## src/rtl/fetch_ctrl.sv

```systemverilog
// Instruction fetch sequencer between the instruction memory port and the IFU.
// One fetch at a time; handles decode back-pressure, redirects, alignment, bus errors and timeout.
module fetch_ctrl #(
  parameter int ADDR_WIDTH     = 32,
  parameter int DATA_WIDTH     = 32,
  parameter int TIMEOUT_CYCLES = 255
) (
  input  logic                  ifc_clock_in,
  input  logic                  ifc_reset_in,
  input  logic                  fetch_en_in,
  input  logic [ADDR_WIDTH-1:0] pc_addr_in,
  input  logic                  dec_ready_in,
  input  logic                  redirect_in,
  output logic                  redirect_ack_out,
  output logic                  mem_req_out,
  output logic [ADDR_WIDTH-1:0] mem_addr_out,
  input  logic                  mem_ack_in,
  input  logic [DATA_WIDTH-1:0] mem_data_in,
  input  logic                  mem_err_in,
  output logic [DATA_WIDTH-1:0] ir_data_out,
  output logic                  ir_set_out,
  output logic                  pc_set_out,
  output logic                  busy_out,
  output logic                  fault_out,
  output logic [1:0]            fault_code_out
);

  typedef enum logic [2:0] {IDLE, REQ, LOAD, HOLD, DROP, REDIR, FAULT} state_t;

  localparam logic [7:0] TO_LIMIT = 8'(TIMEOUT_CYCLES);
  localparam logic [1:0] CODE_BUS = 2'b01;
  localparam logic [1:0] CODE_TO  = 2'b10;
  localparam logic [1:0] CODE_MIS = 2'b11;

  state_t     state;
  state_t     state_nxt;
  logic [1:0] code_nxt;
  logic [7:0] wait_cnt;
  logic [7:0] wait_inc;
  logic       timeout;

  function automatic logic [7:0] sat_inc(input logic [7:0] v);
    return (v == 8'hFF) ? v : v + 8'd1;
  endfunction

  // Strobe pattern {mem_req, busy, ir_set, pc_set, redirect_ack} for the state being entered.
  function automatic logic [4:0] strobes(input state_t s);
    case (s)
      REQ, DROP: return 5'b11000;
      LOAD:      return 5'b01110;
      HOLD:      return 5'b01000;
      REDIR:     return 5'b01011;
      FAULT:     return 5'b01000;
      default:   return 5'b00000;
    endcase
  endfunction

  always_comb begin
    wait_inc  = sat_inc(wait_cnt);
    timeout   = (wait_inc == TO_LIMIT);
    state_nxt = state;
    code_nxt  = 2'b00;
    case (state)
      IDLE, HOLD: begin
        if (redirect_in) begin
          state_nxt = REDIR;
        end else if (fetch_en_in && dec_ready_in) begin
          if (pc_addr_in[1:0] != 2'b00) begin
            state_nxt = FAULT;
            code_nxt  = CODE_MIS;
          end else begin
            state_nxt = REQ;
          end
        end else if (state == HOLD && !fetch_en_in) begin
          state_nxt = IDLE;
        end
      end
      REQ: begin
        if (mem_ack_in) begin
          if (mem_err_in) begin
            state_nxt = FAULT;
            code_nxt  = CODE_BUS;
          end else if (redirect_in) begin
            state_nxt = REDIR;
          end else begin
            state_nxt = LOAD;
          end
        // Timeout is checked before redirect so a late redirect cannot carry the counter past the limit.
        end else if (timeout) begin
          state_nxt = FAULT;
          code_nxt  = CODE_TO;
        end else if (redirect_in) begin
          state_nxt = DROP;
        end
      end
      LOAD:  state_nxt = HOLD;
      DROP: begin
        if (mem_ack_in) begin
          state_nxt = REDIR;
        end else if (timeout) begin
          state_nxt = FAULT;
          code_nxt  = CODE_TO;
        end
      end
      REDIR: state_nxt = IDLE;
      FAULT: state_nxt = FAULT;
      default: state_nxt = IDLE;
    endcase
  end

  always_ff @(posedge ifc_clock_in or negedge ifc_reset_in) begin
    if (!ifc_reset_in) begin
      state            <= IDLE;
      mem_req_out      <= 1'b0;
      busy_out         <= 1'b0;
      ir_set_out       <= 1'b0;
      pc_set_out       <= 1'b0;
      redirect_ack_out <= 1'b0;
      fault_out        <= 1'b0;
      fault_code_out   <= 2'b00;
      mem_addr_out     <= '0;
      ir_data_out      <= '0;
      wait_cnt         <= 8'd0;
    end else begin
      state <= state_nxt;
      {mem_req_out, busy_out, ir_set_out, pc_set_out, redirect_ack_out} <= strobes(state_nxt);
      if (state_nxt == REQ && state != REQ) begin
        wait_cnt     <= 8'd0;
        mem_addr_out <= pc_addr_in;
      end else if ((state == REQ || state == DROP) && !mem_ack_in) begin
        wait_cnt <= wait_inc;
      end
      if (state == REQ && mem_ack_in && !mem_err_in && !redirect_in) begin
        ir_data_out <= mem_data_in;
      end
      if (state_nxt == FAULT && state != FAULT) begin
        fault_out      <= 1'b1;
        fault_code_out <= code_nxt;
      end
    end
  end

endmodule
```

## config.mk

```make
export PLATFORM = ihp-sg13g2
export DESIGN_NAME = fetch_ctrl
export DESIGN_NICKNAME = d
export VERILOG_FILES = /design/src/rtl/fetch_ctrl.sv
export SDC_FILE = /design/constraint.sdc
export NUM_CORES = 1
export LEC_CHECK = 0
export BUFFER_PORTS_ARGS = -buffer_cell sg13g2_buf_2
export CAP_MARGIN = 20
export CORE_MARGIN = 20
export CORE_UTILIZATION = 50
export DETAILED_ROUTE_END_ITERATION = 10
export PLACE_DENSITY_LB_ADDON = 0.12
export SETUP_SLACK_MARGIN = 0.3
export SYNTH_ARGS = -nofsm -noshare
export SYNTH_HDL_FRONTEND = slang
export SYNTH_SLANG_ARGS = --single-unit
```

## constraint.sdc

```tcl
create_clock -name ifc_clock_in -period 1.6 [get_ports ifc_clock_in]
set_clock_uncertainty 0.1 [all_clocks]
set_input_delay 0 -clock ifc_clock_in [delete_from_list [all_inputs] [get_ports ifc_clock_in]]
set_output_delay 0 -clock ifc_clock_in [all_outputs]
set_load 0.03 [all_outputs]
```

Word level (Yosys, flattened, before mapping)
Cells that the tools add are included.
Storage, ports and cells
  bits in registers: 83
  bits in writable memories: 0
  bits in latches: 0
  memories: 0
  input bits: 71
  word-level logic and storage cells: 70
  ROM bits: 0
Cells by class
  muxes and demuxes: 24
  reductions and logical operators: 19
  equal/unequal tests: 15
  divide/modulo/power cells: 0
  order comparisons: 0
  $add $sub $neg: 1
  bitwise logic cells: 0
  $mul: 0
  shift-type cells: 0
Operator list (number)
  $mux W3: 11
  $mux W8: 3
  $pmux W5 S4: 1
  $eq A8 B8 Y1 const B: 2
  $eq A3 B3 Y1 const B: 5
  $pmux W3 S5: 1
  $eq A3 B2 Y1 const B: 4
  $mux W2: 6
  $add A8 B1 Y8 const B: 1
  $logic_and A1 B1 Y1: 8
  $eq A3 B1 Y1 const B: 2
  $pmux W2 S3: 1
  $reduce_or A2 Y1: 3
  $logic_not A1 Y1: 4
  $reduce_bool A2 Y1: 2
  $logic_not A3 Y1: 1
  $ne A3 B1 Y1 const B: 1
  $ne A3 B3 Y1 const B: 1
  $logic_or A1 B1 Y1: 1
  $mux W1: 1

Depth between registers and ports, before layout
Gate-level depths: netlist of run 1.
  depth after elaboration: 9
  mapped depth: 9
  mapped depth without buffers: 6

Least setup slack after synthesis of run 1
Ideal clock, no wire load.
  kind: flip-flop to flip-flop
  from: register, netlist name wait_cnt[6]
  to: register ir_data_out[10]
  library setup time: 122 ps
  path slack: 122 ps
  data arrival time: 1256 ps
  stages on the path, launching flop included: 9
  data required time: 1378 ps
  period minus slack after synthesis: 1478 ps
  buffers on the path: 2
  cells stage by stage: dfrbpq_1 nand4_1 nor4_1 or4_1 a22oi_1 nand3b_1 buf_8 buf_16 mux2_1
RTL lines
  end signal: assignment: RTL line 134  | ir_data_out <= mem_data_in;
  end: declaration: RTL line 20  | output logic [DATA_WIDTH-1:0] ir_data_out,

Worst setup path after layout of run 1
  from: register state[1]
  to: register mem_addr_out[5]
Between the ends
  word-level cells in the longest chain between the ends: 8
Ends and longest elaborated chain
  start: declaration: RTL line 35  | state_t state;
  start signal: assignment: RTL line 125  | state <= state_nxt;
  $eq A3 B2 Y1: RTL line 63, 74
  $logic_and A1 B1 Y1: RTL line 74  | end else if (state == HOLD && !fetch_en_in) begin
  $mux W3: RTL line 74
  $mux W3: RTL line 67  | end else if (fetch_en_in && dec_ready_in) begin
  $mux W3: RTL line 65  | if (redirect_in) begin
  $pmux W3 S5: RTL line 63  | case (state)
  $eq A3 B1 Y1: RTL line 127  | if (state_nxt == REQ && state != REQ) begin
  $logic_and A1 B1 Y1 (*): RTL line 127
  end signal: assignment: RTL line 129  | mem_addr_out <= pc_addr_in;
  end: declaration: RTL line 16  | output logic [ADDR_WIDTH-1:0] mem_addr_out,
Mark *: on every way between the ends. The rest lies on a longest branch, timed or not.
A chain may end at the register's enable or synchronous reset.

==> impl_metrics.csv, run 1 <==
group,metric,value,unit
floorplanning,dieArea,23700,um2
synth,yosys_register_bits,83,
synth,avgSynthCellArea,24.8,um2
synth,synth.distinct_cells,32,
grt,antenna_found_initial,0,
sta,setup_violations,0,
layout,fin_util,80.7,%
grt,grt_use_total,9.17,%
placed_design,gp_congestion,0.579,
critical_path,crit_type,"flop to flop",
layout,final_nets,619,
critical_path,path_cells,"o21ai_1 > a21o_1 > a221oi_1 > a21oi_2 > or3_1 > buf_8 > buf_8 > mux2_1",
floorplanning,fp.coreArea,12500,um2
critical_path,endpoint_kind,"flop",
synth,syn_inst,262,
placed_design,io_buffer_count,142,
detailed_routing,drtAntennaViolNets,0,
floorplanning,die_width,154,um
floorplanning,initial_core_util,52.2,%
critical_path,worst_ep_arrival_time,1590,ps
layout,areaGrowthSynthToFinish,54.7,%
critical_path,cp.required,1700,ps
synth,ys_top_cells_by_count,"83 x dfrbpq_1, 62 x mux2_1, 12 x o21ai_1",
floorplanning,row_count,29,
critical_path,crit_fanout,8,
job,cap_violations,0,
detailed_routing,routed-via-count,3111,
sta,min_period_over_period,92.9,%
status,status,"complete, but fails checks",
synth,synth_top_area_share,62.5,%
placed_design,dp_hpwl,10300,um
cts,tritoncts,"built",
critical_path,slowest_stage,"dfrbpq_2",
grt,grt_pass1_wl,23800,um
grt,grt_max_degree,17,
layout,drive_gt1_share,37.7,%
critical_path,path_buf_inv,2,
sta,drv_fanout,1,
layout,antenna_cells,0,
cts,clk_pin_slew,40,ps
grt,first_global_vias,3156,
cts,cts_max_path_buffers,2,
cts,cts_root_buf,"buf_4",
cts,htreeDepth,4,
power,vdd_ir_drop_max,0.00882,V
synth,yosysMostFrequentCell,"dfrbpq_1",
sta,slew_violations,0,
critical_path,critPathTopFamily,"compound AO/OA/AOI/OAI gates",
sta,rsz0062_at_grt,"true",
detailed_routing,drt_wl_total,16600,um
synth,synth_area,6510,um2
sta,setup-tns-final,0,ps
critical_path,cpPeakStageDelay,220,ps
synth,synth_nets,333,
synth,synth_area_leader_cell,"dfrbpq_1",
cts,clock_latency,330,ps
sta,max_slew.worst_pin.slew,237,ps
detailed_routing,vias_per_cell,5.57,
power,p_leak,264,nW
cts,cts-buffers-inserted,17,
detailed_routing,drc_errors,0,
power,power_density,967,nW/um2
critical_path,critPathMostFrequentCell,"buf_8",
sta,max_slew_margin,90.6,%
grt,grt_overflow_total,0,
cts,cts.sinks,83,
floorplanning,pin_count,143,
detailed_routing,drt-wirelength-per-cell,29.8,um
synth,synth_top_flop_cell,"dfrbpq_1",
sta,hold_violations,0,
status,violations,"max-fanout violations",
detailed_routing,first_pass_iters,4,
floorplanning,taps,0,
floorplanning,dieHeight,154,um
sta,min_period,1490,ps
synth,yosysSeqAreaShare,62.5,%
sta,max_freq,673,MHz
min_path,hp-class,"primary input to flop",
synth,synth_area_leaders,"dfrbpq_1 62%, mux2_1 17%, buf_16 2.1%",
critical_path,startpoint_type,"flop",
synth,ys_warn_count,1,
detailed_routing,drt_first_iter_violations,190,
-- cells in the final DEF, fill, tap and decap left out, types with 2 or more instances in the layout --
master / instances
or2_1: 3
mux2_2: 4
buf_8: 31
buf_1: 43
buf_16: 4
dlygate4sd3_1: 67
dfrbpq_1: 74
a21o_1: 5
nor2_2: 3
nand3_1: 2
and3_1: 5
mux2_1: 62
buf_2: 149
nor2_1: 9
a22oi_1: 3
a21oi_2: 4
nor4_2: 2
nand2b_1: 3
dfrbpq_2: 9
nand2_1: 7
nor2b_1: 3
nand4_1: 4
or4_1: 2
and2_1: 10
o21ai_1: 12
nand3b_1: 4
a21oi_1: 4
inv_1: 21
-- what timing repair did --
action	in CTS	in global routing
setup buffers	19	13
setup endpoints to repair	79	81
endpoints found under the hold margin	82	0
pin swaps	10	15
gates resized for setup	44	15
hold buffers	67	0
-- state kept, by name, summed over array words and instances (netlist names) --
signal	cells
state	3
mem_req_out	1
redirect_ack_out	1
mem_addr_out	32
fault_code_out	2
pc_set_out	1
fault_out	1
wait_cnt	8
ir_set_out	1
busy_out	1
ir_data_out	32
-- per-layer routing --
layer / global-route usage, % / wire length [um] / share of wire [%]
Metal5: 0 / 13 / 0.078
Metal3: 13.1 / 6700 / 40
Metal2: 25.0 / 9380 / 56
Metal4: 0 / 541 / 3.3
-- cell type report --
class	count	area, um2
clock buffer	17	392
clock inverter	13	70.8
fill	410	2400
inverter	10	68.9
multi-input combinational	158	2160
sequential	83	4080
timing repair buffer	278	3290
-- per-stage QoR --
step / cell area (um2) / instances / hold slack, ps / power, mW / setup slack, ps
3_3_place_gp: 7850 / 430 / 91.8 / 7.58 / 53.3
5_1_grt: 10100 / 559 / 41.2 / 10.1 / 34.9
6_report: 10100 / 559 / 56.6 / 9.74 / 114
2_1_floorplan: 6630 / 262 / -2.99 / 6.79 / 146
3_5_place_dp: 7850 / 430 / 93.7 / 7.62 / 15.8
4_1_cts: 9840 / 546 / 1.90 / 9.44 / 140
-- cell families (layout without fill, tap and decap cells) --
group | Yosys count | in the layout | synth area share [%]
DFF | 83 | 83 | 62.5
buffers and inverters | 21 | 318 | 5.02
and+or+nand+nor | 61 | 61 | 8.95
muxes | 66 | 66 | 18.5
xor gates and xnor gates | 2 | 2 | 0.446
AOI/OAI and AO/OA | 29 | 29 | 4.57
-- report_power, final --
part           switching, mW  total [mW]  internal, mW
Clock                  0.553        1.33         0.778
Sequential             0.361        4.51          4.15
Combinational           1.88        3.90          2.02
Total                   2.80        9.74          6.94
-- worst min-delay path: stages --
cell and delay (ps):
buf_2 60, nor2_1 50, nand2_1 70, a21oi_2 80
nor2_1 80, or4_1 90
-- worst paths after layout --
kind                                       from               to  slack (ps)  cells after the start
worst max-delay path                   state[1]  mem_addr_out[5]         110                      8
worst min-delay path              pc_addr_in[1]         busy_out          60                      6
worst max register to register         state[1]  mem_addr_out[5]         110                      8
worst min register to register  mem_addr_out[0]  mem_addr_out[0]         170                      1
max in group asynchronous          ifc_reset_in  mem_addr_out[5]         680                      4
min in group asynchronous          ifc_reset_in      wait_cnt[0]         200                      2
Note: power is estimated with default switching activity, not from simulation.
==> run 2: changes to the inputs <==
REMOVE_ABC_BUFFERS = 1   (was not set)
==> run 2 against run 1 <==
Net effect: the run still ends with max-fanout violations unresolved; die area unchanged; final area about the same; global-route usage about the same; cell count increased by 0.54%; non-clock buffer count increased by 3; largest cell class unchanged; utilization decreased by 0.058 points; critical path depth unchanged; sequential power about the same; sequential share of layout area about the same.
==> impl_metrics.csv, run 2 (synthesized netlist as in run 1, its figures left out) <==
group,metric,value,unit
layout,drive_gt1_share,35.8,%
min_path,holdPathStages,6,
cts,cts_max_path_buffers,2,
layout,areaGrowthSynthToFinish,54.6,%
floorplanning,dieHeight,154,um
critical_path,cp.required,1710,ps
floorplanning,initial_core_util,52.2,%
sta,min_period,1520,ps
sta,slew_violations,0,
critical_path,critPathTopFamily,"compound AO/OA/AOI/OAI gates",
floorplanning,die_width,154,um
detailed_routing,drt-wirelength-per-cell,29.1,um
cts,cts-buffers-inserted,17,
power,vdd_ir_drop_max,0.0146,V
sta,drv_fanout,1,
detailed_routing,drt_wl_total,16400,um
critical_path,path_cells,"o21ai_1 > a21o_1 > a221oi_1 > a21oi_2 > or3_1 > buf_8 > buf_16 > mux2_1",
critical_path,endpoint_kind,"flop",
placed_design,dp_hpwl,10800,um
layout,final_cell_mix,"148 x buf_2, 75 x dfrbpq_1, 66 x dlygate4sd3_1",
layout,seq_area,4080,um2
cts,htreeDepth,4,
power,power_density,957,nW/um2
job,cap_violations,0,
sta,setup_violations,0,
cts,clk_pin_slew,30,ps
grt,grt_max_degree,17,
grt,grt_pass1_wl,24200,um
floorplanning,pin_count,143,
sta,min_period_over_period,95.2,%
detailed_routing,first_pass_iters,4,
placed_design,gp_congestion,0.563,
status,status,"complete, but fails checks",
grt,antenna_found_initial,0,
critical_path,slowest_stage,"or3_1",
critical_path,worst_ep_arrival_time,1630,ps
sta,max_slew.worst_pin.slew,247,ps
critical_path,r2r_cells,8,
detailed_routing,vias_per_cell,5.46,
critical_path,crit_fanout,8,
layout,final_nets,622,
layout,antenna_cells,0,
sta,setup_slack,77.3,ps
sta,hold_violations,0,
sta,fin_hold_ws,18.5,ps
sta,max_freq,657,MHz
sta,rsz0062_at_grt,"true",
status,violations,"max-fanout violations",
min_path,min-delay-start,"mem_ack_in",
placed_design,io_buffer_count,142,
floorplanning,taps,0,
grt,first_global_vias,3289,
power,power.total,9.62,mW
min_path,hp-class,"primary input to flop",
cts,cts_root_buf,"buf_4",
detailed_routing,drc_errors,0,
detailed_routing,drt_first_iter_violations,131,
layout,reg_top3,"ir_data_out x32, mem_addr_out x32, wait_cnt x8",
detailed_routing,drtAntennaViolNets,0,
cts,clock_latency,330,ps
floorplanning,fp.coreArea,12500,um2
critical_path,crit_type,"flop to flop",
layout,multi_input_area,2150,um2
power,p_leak,263,nW
floorplanning,row_count,29,
floorplanning,dieArea,23700,um2
layout,final_common_cell,"buf_2",
critical_path,r2r_setup_slack,80,ps
critical_path,r2r-end,"mem_addr_out[17]",
layout,fin_util,80.7,%
critical_path,path_buf_inv,2,
grt,grt_overflow_total,0,
cts,tritoncts,"built",
min_path,min_delay_worst_endpoint,"state[0]",
critical_path,startpoint_type,"flop",
cts,cts.sinks,83,
layout,fillerInstances,410,
critical_path,cpPeakStageDelay,250,ps
sta,max_slew_margin,90.2,%
placed_design,dp_slack,-14.1,ps
detailed_routing,routed-via-count,3071,
critical_path,reg2reg_from,"state[1]",
grt,grt_use_total,9.14,%
## run 2: worst max-delay path by stage
| stage | start | cells past startpoint | slack [ps] | end |
|---|---|---|---|---|
| finish | state[1] | 8 | 80 | mem_addr_out[17] |
| global route | wait_cnt[7] | 10 | -7 | mem_addr_out[17] |
| CTS | wait_cnt[4] | 9 | 150 | ir_data_out[23] |
| detailed placement | wait_cnt[6] | 8 | -10 | ir_data_out[23] |
| global placement | state[1] | 8 | 10 | mem_addr_out[5] |
| floorplan | state[1] | 6 | -890 | ir_data_out[3] |
## run 2: cell type report
| cell class | instances | area share, % |
|---|---|---|
| flip-flops and latches | 83 | 40.6 |
| repair buffers | 281 | 32.9 |
| multi-input cells | 158 | 21.3 |
| clock buffers | 17 | 3.90 |
| clock inverters | 13 | 0.703 |
| inverters | 10 | 0.613 |
## run 2: through the flow
stage                     std cells  cell area, um2  setup TNS, ps
after floorplan                 251            6230         -37580
after global placement          433            7890              0
after detailed placement        433            7890           -155
after CTS                       547            9710              0
after global routing            562           10100          -15.2
final                           562           10100              0
## run 2: report_power, final
| part | switching, mW | internal (mW) |
|---|---|---|
| logic | 1.84 | 1.96 |
| clock network | 0.541 | 0.777 |
| registers | 0.358 | 4.14 |
## run 2: repair_timing
item / in CTS / in global routing
gates resized for setup: 24 / 24
setup buffers: 18 / 15
cloned: 0 / 0
hold buffers: 66 / 0
setup endpoints to repair: 79 / 79
pin swaps: 14 / 9
hold endpoints to repair: 74 / 0
## run 2: tightest hold or removal path, cell delays in order
cell	delay, ps
buf_2	90
nand3_1	50
o21ai_1	60
a21oi_2	90
buf_2	80
inv_1	30
## run 2: routing by layer
metal   track usage [%]  routed length [um]
Metal4                0                 170
Metal2             24.6                9730
Metal5                0                   0
Metal3             13.4                6480
==> run 3: changes to the inputs <==
REMOVE_ABC_BUFFERS = not set   (was 1)
clock period = 1.81 ns   (was 1.6 ns; I/O delays follow)
==> run 3 against run 2 <==
Net effect: the run still ends with max-fanout violations unresolved; total power down 13%; sequential share of layout area is 1.0 points higher; global-route usage decreased by 0.24 points; routed wire length down 1.7%; sequential power is 12% lower; combinational power down 15%; non-clock buffer count shrank 21.
==> impl_metrics.csv, run 3 (synthesized netlist as in run 1, its figures left out) <==
group,metric,value,unit
cts,tritoncts,"built",
floorplanning,row_count,29,
power,power_density,857,nW/um2
layout,antenna_cells,0,
power,p_sw,2.42,mW
floorplanning,initial_core_util,52.2,%
placed_design,post_dp_cell_area,7830,um2
min_path,min_delay_worst_endpoint,"busy_out",
sta,drv_fanout,1,
cts,clock_latency,330,ps
detailed_routing,first_pass_iters,5,
floorplanning,pin_count,143,
placed_design,gp_congestion,0.542,
sta,max_slew.worst_pin.slew,255,ps
critical_path,startpoint_type,"flop",
detailed_routing,wl_metal4,282,um
detailed_routing,drt_first_iter_violations,155,
power,p_clk_share,14.0,%
critical_path,crit_fanout,8,
layout,drive_gt1_share,35.7,%
grt,antenna_found_initial,0,
critical_path,path_cells,"nand4_1 > buf_2 > nor4_2 > or4_1 > a22oi_1 > nand3b_1 > buf_4 > buf_16 > buf_16 > mux2_2",
min_path,min-delay-start,"pc_addr_in[1]",
grt,grt_max_degree,17,
layout,final_area,9800,um2
detailed_routing,dr_wl_metal3,6350,um
grt,grt_overflow_total,0,
critical_path,r2r_setup_slack,310,ps
detailed_routing,drc_errors,0,
critical_path,critPathTopFamily,"simple AND/OR/NAND/NOR gates",
grt,grt_use_total,8.91,%
critical_path,slowest_stage,"dfrbpq_2",
cts,cts.sinks,83,
cts,clk_pin_slew,30,ps
min_path,holdPathStages,6,
layout,final_common_cell,"buf_2",
sta,hold_violations,0,
sta,setup-tns-final,0,ps
sta,rsz0062_at_grt,"true",
sta,min_period,1500,ps
cts,cts_max_path_buffers,2,
critical_path,cpPeakStageDelay,200,ps
status,violations,"max-fanout violations",
sta,min_period_over_period,83.1,%
power,p_leak,270,nW
power,swShare,28.8,%
critical_path,r2r-end,"ir_data_out[5]",
critical_path,crit_start,"wait_cnt[7]",
power,internal_power,5.98,mW
critical_path,path_buf_inv,4,
floorplanning,die_width,154,um
detailed_routing,drt_wl_total,16100,um
power,p_comb_share,38.6,%
power,power.share.sequential,47.4,%
placed_design,dp_hpwl,11100,um
sta,slew_violations,0,
detailed_routing,drtAntennaViolNets,0,
layout,reg_top3,"ir_data_out x32, mem_addr_out x32, wait_cnt x8",
detailed_routing,drt-wirelength-per-cell,29.7,um
critical_path,critPathMostFrequentCell,"buf_16",
layout,areaGrowthSynthToFinish,50.7,%
critical_path,cp.required,1920,ps
job,cap_violations,0,
floorplanning,taps,0,
floorplanning,dieHeight,154,um
detailed_routing,vias_per_cell,5.44,
sta,max_slew_margin,89.8,%
critical_path,r2r_cells,10,
cts,cts_root_buf,"buf_4",
sta,setup_violations,0,
placed_design,io_buffer_count,142,
floorplanning,fp.coreArea,12500,um2
critical_path,endpoint_kind,"flop",
detailed_routing,routed-via-count,2945,
floorplanning,dieArea,23700,um2
sta,max_freq,665,MHz
cts,cts-buffers-inserted,17,
cts,htreeDepth,4,
grt,grt_pass1_wl,23100,um
detailed_routing,metal2Wirelength,9460,um
layout,final_cell_mix,"146 x buf_2, 76 x dfrbpq_1, 67 x dlygate4sd3_1",
power,vdd_ir_drop_max,0.0101,V
critical_path,reg2reg_from,"wait_cnt[7]",
min_path,hp-class,"primary input to flop",
status,status,"complete, but fails checks",
grt,first_global_vias,3148,
layout,final_nets,601,
critical_path,crit_type,"flop to flop",
critical_path,worst_ep_arrival_time,1610,ps
-- run 3: changes by cell type in the layout (fill, tap and decap cells not counted), sizes merged --
cell and delta:
dlygate4sd3 +1, buf -22
-- run 3: power by group through the flow --
stage | Sequential, mW | Combinational, mW | Clock [mW]
after floorplan | 4.62 | 1.25 | 0
after global placement | 3.96 | 2.75 | 0
after detailed placement | 3.98 | 2.77 | 0
after CTS | 3.96 | 2.92 | 1.19
after global routing | 4.05 | 3.41 | 1.27
final | 3.98 | 3.24 | 1.18
-- run 3: worst reg2reg max path, stage delays in order (launching register included) --
cell	delay, ps
dfrbpq_2	200
nand4_1	110
buf_2	110
nor4_2	100
or4_1	130
a22oi_1	100
nand3b_1	80
buf_4	120
buf_16	90
buf_16	80
mux2_2	180
-- run 3: layout make-up --
| class | count | area, um2 |
|---|---|---|
| repair buffers | 260 | 3080 |
| multi-input cells | 158 | 2130 |
| clock buffers | 17 | 392 |
| flip-flops and latches | 83 | 4080 |
| fillers | 448 | 2670 |
| inverters | 10 | 54.4 |
| clock inverters | 13 | 70.8 |
-- run 3: how the worst max path moves through the flow --
stage / endpoint / slack, ps / cells past startpoint
global placement: ir_data_out[2] / 150 / 7
global route: ir_data_out[5] / 230 / 10
floorplan: ir_data_out[10] / 330 / 8
CTS: mem_addr_out[6] / 300 / 9
finish: ir_data_out[5] / 310 / 10
detailed placement: ir_data_out[2] / 150 / 7
-- run 3: stage by stage --
step	utilization (%)	power (mW)	hold slack [ps]	std cells	setup slack (ps)
floorplan	-	5.86	-2.99	262	332
global placement	62.8	6.70	91.5	427	149
detailed placement	62.8	6.76	93.5	427	150
CTS	75.9	8.08	3.30	529	301
global route	78.6	8.72	23.5	541	226
finish	78.6	8.40	26.0	541	306
-- run 3: repair_timing --
item                                   4_1_cts  5_1_grt
setup endpoints to repair                   56       59
pin swaps                                    2        5
gates resized for setup                     12       23
setup buffers                                6       11
endpoints found under the hold margin       71        1
hold buffers                                66        1
-- run 3: metal layers --
layer / track usage, % / vias to the layer above / share of wire, %
Metal5: 0 / - / 0
Metal4: 0.155 / 0 / 1.8
Metal3: 12.6 / 40 / 39
Metal2: 24.4 / 1369 / 59
Metal1: - / 1536 / -
